<file path="config.mk">
export PLATFORM = ihp-sg13g2
export DESIGN_NAME = dom1_rnd_sched
export DESIGN_NICKNAME = d
export VERILOG_FILES = /design/src/rtl/dom1_rnd_sched.sv
export SDC_FILE = /design/constraint.sdc
export NUM_CORES = 1
export LEC_CHECK = 0
export BUFFER_PORTS_ARGS = -buffer_cell sg13g2_buf_2
export CAP_MARGIN = 20
export CORE_ASPECT_RATIO = 1.2
export CORE_MARGIN = 20
export CORE_UTILIZATION = 40
export DETAILED_ROUTE_END_ITERATION = 8
export PLACE_DENSITY = 0.6
export SETUP_SLACK_MARGIN = 0.02
export SLEW_MARGIN = 20
export SYNTH_ARGS = -nofsm -noshare
export SYNTH_HDL_FRONTEND = slang
export SYNTH_SLANG_ARGS = --single-unit
</file>
<file path="constraint.sdc">
create_clock -name clk -period 1.1 [get_ports clk]
set_clock_uncertainty 0.2 [all_clocks]
set_input_delay 0.11 -clock clk [delete_from_list [all_inputs] [get_ports clk]]
set_output_delay 0.11 -clock clk [all_outputs]
set_load 0.02 [all_outputs]
</file>
<file path="src/rtl/dom1_rnd_sched.sv">
// Round scheduler and fresh-randomness FIFO for the DOM1 Skinny TBC datapath.
// Optional macro DOM1_RNDSCHED_STALLCNT_EN adds a saturating stall_cnt output.
//
// state | meaning
// IDLE  | waiting for start; FIFO may prefetch
// RUN   | one round per cycle while a fresh word is buffered
// FIN   | one-cycle done pulse, then back to IDLE
module dom1_rnd_sched #(
    parameter int RW     = 48,
    parameter int DEPTH  = 4,
    parameter int ROUNDS = 40
) (
    input  logic          clk,
    input  logic          rst,
    input  logic [RW-1:0] rdi_data,
    input  logic          rdi_valid,
    output logic          rdi_ready,
    input  logic          start,
    input  logic          abort,
    output logic          busy,
    output logic          tbcen,
    output logic [RW-1:0] rnd,
    output logic [5:0]    rnd_cnst,
    output logic          done
`ifdef DOM1_RNDSCHED_STALLCNT_EN
    ,
    output logic [15:0]   stall_cnt
`endif
);

    localparam int AW = $clog2(DEPTH);
    localparam int CW = $clog2(ROUNDS);

    typedef enum logic [1:0] {
        S_IDLE,
        S_RUN,
        S_FIN
    } state_t;

    state_t          state, state_nxt;
    logic [RW-1:0]   mem [DEPTH];
    logic [AW-1:0]   wr_ptr, rd_ptr;
    logic [AW:0]     count, count_nxt;
    logic            full_q;
    logic            empty;
    logic            push, pop;
    logic [CW-1:0]   round_cnt;
    logic [5:0]      rc;
    logic            last_round;

    assign empty      = (count == '0);
    assign rdi_ready  = !full_q;
    // A full FIFO refuses pushes even when a pop frees a slot this cycle.
    assign push       = rdi_valid && !full_q;
    assign pop        = tbcen;
    assign last_round = (round_cnt == CW'(ROUNDS - 1));

    always_comb begin
        count_nxt = count;
        unique case ({push, pop})
            2'b10:   count_nxt = count + (AW+1)'(1);
            2'b01:   count_nxt = count - (AW+1)'(1);
            default: count_nxt = count;
        endcase
    end

    always_ff @(posedge clk or negedge rst) begin
        if (!rst) begin
            wr_ptr <= '0;
            rd_ptr <= '0;
            count  <= '0;
            full_q <= 1'b0;
        end else begin
            if (push) wr_ptr <= wr_ptr + AW'(1);
            if (pop)  rd_ptr <= rd_ptr + AW'(1);
            count  <= count_nxt;
            full_q <= (count_nxt == (AW+1)'(DEPTH));
        end
    end

    always_ff @(posedge clk) begin
        if (push) mem[wr_ptr] <= rdi_data;
    end

    always_ff @(posedge clk or negedge rst) begin
        if (!rst) state <= S_IDLE;
        else      state <= state_nxt;
    end

    always_comb begin
        state_nxt = state;
        busy      = 1'b0;
        tbcen     = 1'b0;
        done      = 1'b0;
        unique case (state)
            S_IDLE: begin
                if (start) state_nxt = S_RUN;
            end
            S_RUN: begin
                busy = 1'b1;
                if (abort) begin
                    state_nxt = S_IDLE;
                end else if (!empty) begin
                    tbcen = 1'b1;
                    if (last_round) state_nxt = S_FIN;
                end
            end
            S_FIN: begin
                busy      = 1'b1;
                done      = !abort;
                state_nxt = S_IDLE;
            end
            default: state_nxt = S_IDLE;
        endcase
    end

    // Counter and constant only advance on an actual round; stalls freeze them.
    always_ff @(posedge clk or negedge rst) begin
        if (!rst) begin
            round_cnt <= '0;
            rc        <= 6'h01;
        end else if (state != S_RUN || abort) begin
            round_cnt <= '0;
            rc        <= 6'h01;
        end else if (tbcen) begin
            round_cnt <= round_cnt + CW'(1);
            rc        <= {rc[4:0], rc[5] ^ rc[4] ^ 1'b1};
        end
    end

    assign rnd_cnst = rc;
    assign rnd      = tbcen ? mem[rd_ptr] : '0;

`ifdef DOM1_RNDSCHED_STALLCNT_EN
    always_ff @(posedge clk or negedge rst) begin
        if (!rst) begin
            stall_cnt <= '0;
        end else if (state == S_IDLE && start) begin
            stall_cnt <= '0;
        end else if (state == S_RUN && empty && stall_cnt != 16'hFFFF) begin
            stall_cnt <= stall_cnt + 16'd1;
        end
    end
`endif

endmodule

</file>
======== Word level (Yosys, flattened, before mapping) ========
Memories as Yosys holds them, arrays and structs flattened.
Index checks and enable logic that the tools add are counted.
operators by class
  reductions and logical operators ........ 9
  bitwise logic cells ..................... 2
  mux-type cells .......................... 18
  equality and inequality tests ........... 10
  add/sub/neg operators ................... 5
operator list
  cell                   number
  $mux W48               1
  $mux W6                4
  $mux W2                4
  $mux W1                7
  $add A6 B1 Y6 const B  1
  $eq A6 B6 Y1 const B   1
  $ne A3 B3 Y1 const B   2
  $pmux W3 S2            1
  $add A2 B1 Y2 const B  2
  $eq A2 B1 Y1 const B   2
  $eq A2 B2 Y1 const B   2
  $pmux W2 S2            1
  $add A3 B1 Y3 const B  1
  $eq A3 B3 Y1 const B   1
  $logic_not A3 Y1       1
  $reduce_and A3 Y1      1
  $sub A3 B1 Y3 const B  1
  $logic_not A1 Y1       2
  $logic_not A2 Y1       1
  $ne A2 B1 Y1 const B   1
  $ne A2 B2 Y1 const B   1
  $reduce_bool A2 Y1     1
  $reduce_or A2 Y1       1
  $logic_and A1 B1 Y1    1
  3 further kinds        3
word-level totals
  word-level logic and storage cells ...... 52
  memory bits (writable) .................. 192
  flip-flop bits (word level) ............. 22
  input bits .............................. 53
  memories kept ........................... 1
memories
  name  words  bits a word  read ports  clocked after Yosys merged registers in  write ports  line  RTL
  mem   4      48           1           0                                        1            41    logic [RW-1:0] mem [DEPTH];

======== Logic depth before layout (Yosys ltp) ========
Gate-level depths: netlist of run 1.
  depth after elaboration ................. 7
  depth in mapped cells ................... 7
  gate-level depth less buffers ........... 4

======== Least setup slack after synthesis of run 1 ========
No wires, ideal clock.
  path kind ............................... reg-to-reg
  from .................................... reg full_q
  to ...................................... mem mem[0][0]
  cell stages (with the launch flop) ...... 7
  clock period less this slack ............ 1.206 ns
  setup slack ............................. -0.106 ns
  data required time ...................... 0.778 ns
  buffers on the path ..................... 2
  library setup time ...................... 0.122 ns
  arrival time ............................ 0.884 ns
  cell sequence ........................... dfrbpq_1 -> inv_1 -> nand2_2 -> nor3_2 -> buf_4 -> buf_8 -> mux2_1
on the way
  word-level cells in the longest chain between the ends .. 4
ends and longest elaborated chain
  element                        line  RTL
  start: declaration             44    logic full_q;
  start signal: assignment       77    full_q <= (count_nxt == (AW+1)'(DEPTH));
  $logic_not A1 Y1               --
  net rdi_ready                  17    output logic rdi_ready,
  $logic_and A1 B1 Y1            54    assign push = rdi_valid && !full_q;
  $mux W1                        82    if (push) mem[wr_ptr] <= rdi_data;
  $mux W1 (implied by the code)  82
  end: declaration               41
The timed path passes the listed nets, and every way through them passes these cells.

======== Worst setup path in the final report of run 1 ========
  from .................................... reg state[1]
  to ...................................... out rnd[39]
on the way
  word-level cells in the longest chain between the ends .. 3
ends and longest elaborated chain
  element                   line  RTL
  start: declaration        40    state_t state, state_nxt;
  start signal: assignment  87    else state <= state_nxt;
  $eq A2 B1 Y1              95    unique case (state)
  $mux W1                   95
  $mux W48                  132   assign rnd = tbcen ? mem[rd_ptr] : '0;
  end: declaration          22    output logic [RW-1:0] rnd,
No other way between the ends.

==> results of run 1 <==
==> power by group through the flow <==
stage / Combinational [uW] / Sequential [uW] / Clock, uW
floorplan: 7260 / 16500 / 0
CTS: 11200 / 16900 / 6320
global placement: 9960 / 17000 / 0
finish: 11600 / 16900 / 6210
detailed placement: 10000 / 17000 / 0
global route: 12400 / 17200 / 6570
==> per-layer routing <==
| metal | global-route usage | part of all wire |
|---|---|---|
| Metal2 | 0.164 | 0.56 |
| Metal3 | 0.107 | 0.44 |
| Metal4 | 0 | 0.0026 |
| Metal5 | 0 | 0 |
==> critical path, stage by stage (launching register included) <==
cell and delay, ps:
dfrbpq_1 170, nand2b_1 110, nor3_2 140, buf_8 110, buf_8 90, buf_16 80, and2_1 100, buf_8 90
==> state kept, by name (all words and copies together) (netlist names) <==
register / flops
full_q: 1
rnd_cnst: 6
round_cnt: 6
rd_ptr: 2
wr_ptr: 2
mem: 192
state: 2
count: 3
==> area by class of cell <==
cell class / count / area, um^2
fill: 2142 / 18500
timing repair buffer: 280 / 5180
clock inverter: 1 / 7.26
clock buffer: 33 / 1390
multi-input combinational: 374 / 6690
inverter: 7 / 39.9
sequential: 214 / 10500
tie: 192 / 1390
==> cell families after synthesis <==
logic type / count (synthesis) / share of synthesized area
buffers and inverters: 53 / 0.0428
other: 1 / 0.000406
AO/OA/AOI/OAI: 11 / 0.00620
flip-flops: 214 / 0.587
AND/OR/NAND/NOR: 109 / 0.0550
multiplexers: 240 / 0.297
XOR/XNOR: 14 / 0.0114
==> path summary, 6_finish.rpt <==
kind                              from      endpoint  slack [ps]  cells past startpoint
setup reg to reg                full_q     mem[1][9]        -150                      7
hold reg to reg            rnd_cnst[2]   rnd_cnst[2]         100                      2
setup / recovery              state[1]       rnd[39]        -400                      7
max in group asynchronous          rst  round_cnt[1]         270                      3
min in group asynchronous          rst      count[2]         340                      3
hold / removal                   abort      count[0]         -20                      5
==> through the flow <==
| step | util | hold WS [ps] |
|---|---|---|
| 3_3_place_gp | 0.489 | 95.4 |
| 5_1_grt | 0.577 | -41.9 |
| 4_1_cts | 0.566 | -45.6 |
| 2_1_floorplan | - | 7.01 |
| 6_report | 0.577 | -19.6 |
| 3_5_place_dp | 0.489 | 93.1 |
==> Yosys cell counts (3+ instances only) <==
cell type / n / area share
dfrbpq_1: 214 / 0.59
a21oi_1: 6 / 0.0030
xor2_1: 6 / 0.0049
buf_16: 4 / 0.010
mux2_1: 192 / 0.20
nand4_1: 4 / 0.0024
o21ai_1: 3 / 0.0015
nor2_1: 15 / 0.0061
buf_1: 7 / 0.0028
nand3_1: 3 / 0.0015
buf_2: 21 / 0.011
nand2_1: 14 / 0.0057
buf_8: 11 / 0.015
buf_4: 3 / 0.0024
nor3_1: 8 / 0.0041
and2_1: 51 / 0.026
inv_1: 7 / 0.0021
mux4_1: 48 / 0.10
xnor2_1: 8 / 0.0065
==> timing repair <==
item	4_1_cts	5_1_grt
setup buffers	37	5
pin swaps	12	11
resized for setup	69	56
hold endpoints to repair	204	4
setup endpoints to repair	261	263
==> flow_summary.yaml, run 1 <==
routing:
  wl_metal2_um: 17400
  vias_per_cell: 5.32
  drt-total-wl_um: 31300
  wl_per_cell_um: 28.4
  wl_metal4_um: 82
  drc_errors: 0
  dr.pass1.iters: 4
  wl_metal3_um: 13800
  vias: 5857
  drt-initial-drc-count: 150
  ant_nets: 0
sta:
  worst-slew-pin-transition_ps: 212
  fanout_violations: 0
  rsz0062_at_grt: "true"
  timing.final.crit_share: 1.37
  min_period_ps: 1500
  setup_viol: 246
  hold_viol_final: 4
  whs_ps: -19.6
  fmax_ghz: 0.665
  slew_headroom: 0.915
  drv_slew: 0
  tns_ps: -34070
  fin_ws_ps: -403
yosys:
  syn_area_per_cell_um2: 27.8
  syn_area_um2: 17900
  ys_seq_area_frac: 0.587
  netlist_instances: 642
  synth.distinct_cells: 31
  synth_warnings: 1
  synth-seq-cells: 214
  synth_flop_cell: "dfrbpq_1"
pwr:
  combPwrFrac: 0.334
  power.density_nw_per_um2: 1380
  power_frac_seq: 0.487
  peakVddDrop_mv: 18.7
  switchingPower_uw: 7120
  p_int_uw: 27600
  total_power_uw: 34700
  p_leak_uw: 1.41
  swShare: 0.205
  power_frac_clock: 0.179
global_route:
  grt_pass1_vias: 6728
  grt_pass1_wl_um: 48700
  grt_max_degree: 9
  antenna_found_initial: 0
  overflow: 0
  track_usage: 0.0661
cells_and_area:
  nets: 1154
  fin_area_um2: 25200
  final_common_cell: "dfrbpq_1"
  layout-drive-gt1-share: 0.246
  area_growth_pct: 41.0
  most-common-layout-cells: "210 x dfrbpq_1, 192 x mux2_1, 192 x tiehi"
  n_antenna_cell: 0
  instances_no_fill: 1101
clocking:
  clock_latency_ps: 300
  clk_pin_slew_worst_paths_ps: 30
  cts_tree: "built"
  ctsHoldBuffers: 50
  root_buffer: "buf_8"
  cts.sinks: 214
  numCtsBuffers: 32
  htree_levels: 2
  clockBufferDepth: 3
floorplanning:
  die_w_um: 233
  core_region_area_um2: 43700
  initial_core_util: 0.409
  num_rows: 60
  boundaryPins: 111
  taps: 0
  die_h_um: 271
  dieArea_um2: 63200
setup_path:
  cp_max_fo: 8
  start_kind: "flop"
  required_ps: 790
  endpoint_kind: "output port"
  cp_data_arrival_time_ps: 1190
  path_class: "reg -> out"
min_path:
  hold_class: "in -> reg"
run_status:
  violations: "hold timing, setup timing"
  outcome: "finished with violations"
place:
  place_inst: 997
  routabilityCongestion: 0.503
  dpl_cell_area_um2: 21400
  pre_cts_slack_ps: -174
  dp_hpwl_um: 22700
  io_buffers: 110
flow_run:
  drv_cap: 0
Power figures use the tool's default switching activity.
==> run 2: changes to the inputs <==
--- a/config.mk
+++ b/config.mk
@@ -5,6 +5,7 @@
 export SDC_FILE = /design/constraint.sdc
 export NUM_CORES = 1
 export LEC_CHECK = 0
+export ABC_AREA = 1
 export BUFFER_PORTS_ARGS = -buffer_cell sg13g2_buf_2
 export CAP_MARGIN = 20
 export CORE_ASPECT_RATIO = 1.2
==> flow_summary.yaml, run 2 <==
place:
  dpl_cell_area_um2: 23100
  io_buffers: 110
  dp_hpwl_um: 27400
  routabilityCongestion: 0.497
yosys:
  synth_most_common_cell: "o21ai_1"
  synth_flop_cell: "dfrbpq_1"
  synth-seq-cells: 214
  yosys-top-cells-count: "253 x o21ai_1, 214 x dfrbpq_1, 205 x nand2_1"
  syn_area_per_cell_um2: 16.0
  syn_area_um2: 18600
  netlist_instances: 1165
  yosysTopAreaCell: "dfrbpq_1"
  synth_top_area_frac: 0.564
  synthTopCellsByArea: "dfrbpq_1 56%, o21ai_1 12%, nand2_1 8.0%"
  ys_seq_area_frac: 0.564
  synth.distinct_cells: 26
  synth_warnings: 1
min_path:
  hold_class: "in -> reg"
sta:
  hold_viol_final: 1
  fmax_ghz: 0.681
  setup_viol: 255
  worst-slew-pin-transition_ps: 190
  timing.final.crit_share: 1.33
  fanout_violations: 0
  fin_ws_ps: -368
  whs_ps: -55.6
  min_period_ps: 1470
  rsz0062_at_grt: "true"
  drv_slew: 0
  slew_headroom: 0.924
setup_path:
  cp_data_arrival_time_ps: 1160
  slowest_delay_ps: 190
  required_ps: 790
  endpoint_kind: "output port"
  path_class: "reg -> out"
  start_kind: "flop"
  cp_max_fo: 7
  cpLargestDelayFamily: "buffers and inverters"
  crit_chain: "buf_2 -> buf_8 -> buf_2 -> nand2b_1 -> nand3_1 -> a21oi_2 -> buf_8"
  slowest_stage: "dfrbpq_2"
  path_buf_inv: 4
routing:
  vias: 8828
  wl_per_cell_um: 22.2
  vias_per_cell: 5.20
  drc_errors: 0
  dr.pass1.iters: 6
  drt-initial-drc-count: 355
  ant_nets: 0
  drt-total-wl_um: 37700
pwr:
  total_power_uw: 37400
  p_leak_uw: 1.31
  power.density_nw_per_um2: 1290
  peakVddDrop_mv: 25.9
clocking:
  htree_levels: 2
  ctsHoldBuffers: 50
  clockBufferDepth: 3
  cts.sinks: 214
  root_buffer: "buf_8"
  clock_latency_ps: 300
  cts_tree: "built"
  numCtsBuffers: 32
  clk_pin_slew_worst_paths_ps: 30
global_route:
  grt_pass1_vias: 9072
  grt_max_degree: 9
  overflow: 0
  antenna_found_initial: 0
  track_usage: 0.0735
  grt_pass1_wl_um: 58000
floorplanning:
  taps: 0
  dieArea_um2: 65400
  die_w_um: 237
  core_region_area_um2: 45300
  num_rows: 61
  boundaryPins: 111
  initial_core_util: 0.411
  die_h_um: 276
cells_and_area:
  nets: 1751
  final_util: 0.641
  final_common_cell: "o21ai_1"
  layout-drive-gt1-share: 0.260
  most-common-layout-cells: "253 x o21ai_1, 211 x dfrbpq_1, 192 x tiehi"
  top_register: "mem"
  area_growth_pct: 56.1
  fin_area_um2: 29000
  n_antenna_cell: 0
  largest_reg_flops: 192
run_status:
  violations: "hold timing, setup timing"
  outcome: "finished with violations"
flow_run:
  drv_cap: 0
-- run 2: cell count changes after synthesis, sizes merged, moves of 54 or more --
cell | previous run | this run
nand2 | 16 | 212
nand2b | 2 | 97
mux2 | 192 | 0
inv | 7 | 120
o21ai | 3 | 253
nand3 | 3 | 57
a21oi | 6 | 100
-- run 2: repair_timing --
| action | in CTS | in global routing |
|---|---|---|
| pin swaps | 31 | 39 |
| setup buffers | 64 | 12 |
| cloned | 0 | 0 |
| hold endpoints to repair | 210 | 1 |
| gates resized for setup | 173 | 132 |
| setup endpoints to repair | 251 | 265 |
-- run 2: area by class of cell --
type                            instances  area (um^2)
Inverter                              120          679
Tie cell                              192         1390
Fill cell                            2172        16300
Multi-Input combinational cell        747         6930
Clock buffer                           33         1390
Clock inverter                          1         7.26
Sequential cell                       214        10500
Timing Repair Buffer                  391         8130
-- run 2: power by group --
part	switching, uW	total, uW	internal, uW
logic	6320	14800	8440
clock network	2220	6230	4020
registers	1120	16400	15300
-- run 2: final timing paths --
kind,to,cells after the start,start,slack (ps)
min in group asynchronous,round_cnt[5],2,rst,170
setup reg to reg,count[1],12,state[0],-260
hold reg to reg,mem[1][22],2,mem[1][22],80
hold / removal,wr_ptr[0],4,rdi_valid,-60
max in group asynchronous,rnd_cnst[1],3,rst,280
setup / recovery,rnd[38],7,rd_ptr[0],-370
-- run 2: worst reg2reg max path, stage by stage, from the launching register on --
cell	delay, ps
dfrbpq_2	190
inv_4	30
nor3_2	100
nand2_2	120
buf_1	100
buf_4	90
buf_16	80
nand2_2	40
nand2_2	70
nor2b_2	80
nor2_2	60
buf_1	70
inv_1	20
-- run 2: cell families after synthesis --
kind of cell,count (synthesis),share of synthesized area
AOI/OAI and AO/OA,354,0.173
xor gates and xnor gates,7,0.00547
buffers and inverters,203,0.0872
DFF,214,0.564
other,1,0.000391
and+or+nand+nor,386,0.170
-- run 2: through the flow --
step | setup TNS (ps) | setup WS, ps | hold slack [ps] | std cells
after floorplan | -3040 | -52.1 | 7.01 | 1356
after global routing | -55630 | -484 | -70.1 | 1698
after global placement | -14080 | -130 | 73.3 | 1579
final | -33340 | -368 | -55.6 | 1698
after detailed placement | -17110 | -398 | 76.5 | 1581
after CTS | -35650 | -405 | -75.5 | 1694
-- run 2: metal layers --
metal / part of all wire / vias up / wire length [um] / GRT usage
Metal1: - / 4848 / - / -
Metal2: 0.59 / 3900 / 22300 / 0.190
Metal3: 0.40 / 80 / 15000 / 0.112
Metal4: 0.010 / 0 / 375 / 0
Metal5: 0 / - / 0 / 0
==> run 3: changes to the inputs <==
--- a/config.mk
+++ b/config.mk
@@ -8,11 +8,13 @@
 export ABC_AREA = 1
 export BUFFER_PORTS_ARGS = -buffer_cell sg13g2_buf_2
 export CAP_MARGIN = 20
+export CELL_PAD_IN_SITES_DETAIL_PLACEMENT = 0
+export CELL_PAD_IN_SITES_GLOBAL_PLACEMENT = 1
 export CORE_ASPECT_RATIO = 1.2
 export CORE_MARGIN = 20
 export CORE_UTILIZATION = 40
 export DETAILED_ROUTE_END_ITERATION = 8
-export PLACE_DENSITY = 0.6
+export PLACE_DENSITY = 0.72
 export SETUP_SLACK_MARGIN = 0.02
 export SLEW_MARGIN = 20
 export SYNTH_ARGS = -nofsm -noshare
==> flow_summary.yaml, run 3 (synthesized netlist as in run 2, its figures left out) <==
floorplanning:
  dieArea_um2: 65400
  die_w_um: 237
  taps: 0
  initial_core_util: 0.411
  core_region_area_um2: 45300
  num_rows: 61
  die_h_um: 276
  boundaryPins: 111
clocking:
  numCtsBuffers: 32
  clk_pin_slew_worst_paths_ps: 30
  cts_tree: "built"
  root_buffer: "buf_8"
  ctsHoldBuffers: 50
  clock_latency_ps: 310
  cts.sinks: 214
  htree_levels: 2
  clockBufferDepth: 3
setup_path:
  start_kind: "flop"
  path_class: "reg -> out"
  cp_data_arrival_time_ps: 1170
  r2r_cells: 10
  endpoint_kind: "output port"
  required_ps: 790
  cp_max_fo: 8
routing:
  drt-initial-drc-count: 318
  drc_errors: 0
  wl_per_cell_um: 22.5
  dr.pass1.iters: 5
  vias: 8639
  drt-total-wl_um: 38000
  ant_nets: 0
  vias_per_cell: 5.12
cells_and_area:
  nets: 1741
  top_register: "mem"
  most-common-layout-cells: "253 x o21ai_1, 210 x dfrbpq_1, 192 x tiehi"
  area_growth_pct: 55.8
  largest_reg_flops: 192
  layout-drive-gt1-share: 0.277
  final_common_cell: "o21ai_1"
  n_antenna_cell: 0
sta:
  rsz0062_at_grt: "true"
  timing.final.crit_share: 1.35
  hold_viol_final: 1
  min_period_ps: 1480
  fanout_violations: 0
  whs_ps: -60.0
  fmax_ghz: 0.674
  drv_slew: 0
  setup_viol: 257
  fin_ws_ps: -384
  worst-slew-pin-transition_ps: 195
  slew_headroom: 0.922
  tns_ps: -45900
pwr:
  power_frac_seq: 0.440
  swShare: 0.259
  peakVddDrop_mv: 22.0
  combPwrFrac: 0.392
  power.density_nw_per_um2: 1290
  p_int_uw: 27600
  p_leak_uw: 1.31
  switchingPower_uw: 9670
  power_frac_clock: 0.168
global_route:
  track_usage: 0.0757
  grt_max_degree: 9
  grt_pass1_wl_um: 59300
  grt_pass1_vias: 9153
  antenna_found_initial: 0
  overflow: 0
flow_run:
  drv_cap: 0
min_path:
  hold_class: "in -> reg"
  hold_depth: 4
place:
  dp_hpwl_um: 27300
  pre_cts_slack_ps: -284
  routabilityCongestion: 0.495
  io_buffers: 110
run_status:
  violations: "hold timing, setup timing"
  outcome: "finished with violations"
==> run 3: cell types whose count changed in the layout (fill, tap and decap cells not counted), moves of 5 or more <==
cell / previous run / this run
buf_2: 101 / 116
buf_8: 99 / 72
a21oi_1: 49 / 44
a21oi_2: 51 / 56
nand2_1: 162 / 153
nand2_2: 50 / 59
buf_16: 108 / 114
buf_4: 10 / 26
buf_1: 56 / 36
==> run 3: area by class of cell <==
class | count | area (um^2)
Fill cell | 2205 | 16300
Sequential cell | 214 | 10500
Timing Repair Buffer | 381 | 7990
Multi-Input combinational cell | 747 | 7000
Tie cell | 192 | 1390
Clock buffer | 33 | 1390
Inverter | 120 | 689
Clock inverter | 1 | 7.26
==> run 3: per-stage QoR <==
| step | instances | instance area [um^2] | util | power, uW | hold WS [ps] |
|---|---|---|---|---|---|
| 2_1_floorplan | 1356 | 20900 | - | 23200 | 7.01 |
| 3_3_place_gp | 1561 | 22500 | 0.498 | 26100 | 74.5 |
| 3_5_place_dp | 1565 | 22600 | 0.498 | 26300 | 77.7 |
| 4_1_cts | 1683 | 28100 | 0.620 | 36300 | -74.8 |
| 5_1_grt | 1688 | 29000 | 0.640 | 39100 | -58.2 |
| 6_report | 1688 | 29000 | 0.640 | 37300 | -60.0 |
==> run 3: routing by layer <==
layer / global-route usage / vias to the layer above / wire length (um)
Metal1: - / 4825 / -
Metal2: 0.194 / 3762 / 22400
Metal3: 0.116 / 52 / 15200
Metal4: 0 / 0 / 370
Metal5: 0 / - / 0
==> run 3: power groups by stage <==
| stage | clock [uW] | sequential (uW) | combinational, uW |
|---|---|---|---|
| finish | 6280 | 16400 | 14600 |
| global route | 6610 | 16700 | 15900 |
| CTS | 6360 | 16300 | 13600 |
| detailed placement | 0 | 16400 | 9940 |
| global placement | 0 | 16300 | 9780 |
| floorplan | 0 | 16100 | 7170 |
==> run 3: worst paths after layout <==
path                            slack, ps      start     endpoint
worst max-delay path                 -380  rd_ptr[0]      rnd[26]
min in group asynchronous             190        rst     state[0]
max in group asynchronous             280        rst  rnd_cnst[1]
worst min-delay path                  -60  rdi_valid    wr_ptr[0]
worst min register to register         80  mem[1][2]    mem[1][2]
worst max register to register       -210     full_q   mem[1][40]
==> run 3: critical path: stages (launching register included) <==
cell	delay (ps)
dfrbpq_2	210
inv_4	60
buf_16	90
buf_2	100
nand2b_1	50
nand3_1	140
a21oi_2	120
buf_8	90
==> run 3: what timing repair did <==
action / CTS / global route
gates resized for setup: 265 / 114
setup buffers: 37 / 15
endpoints found under the hold margin: 199 / 1
pin swaps: 33 / 35
setup endpoints to repair: 261 / 263
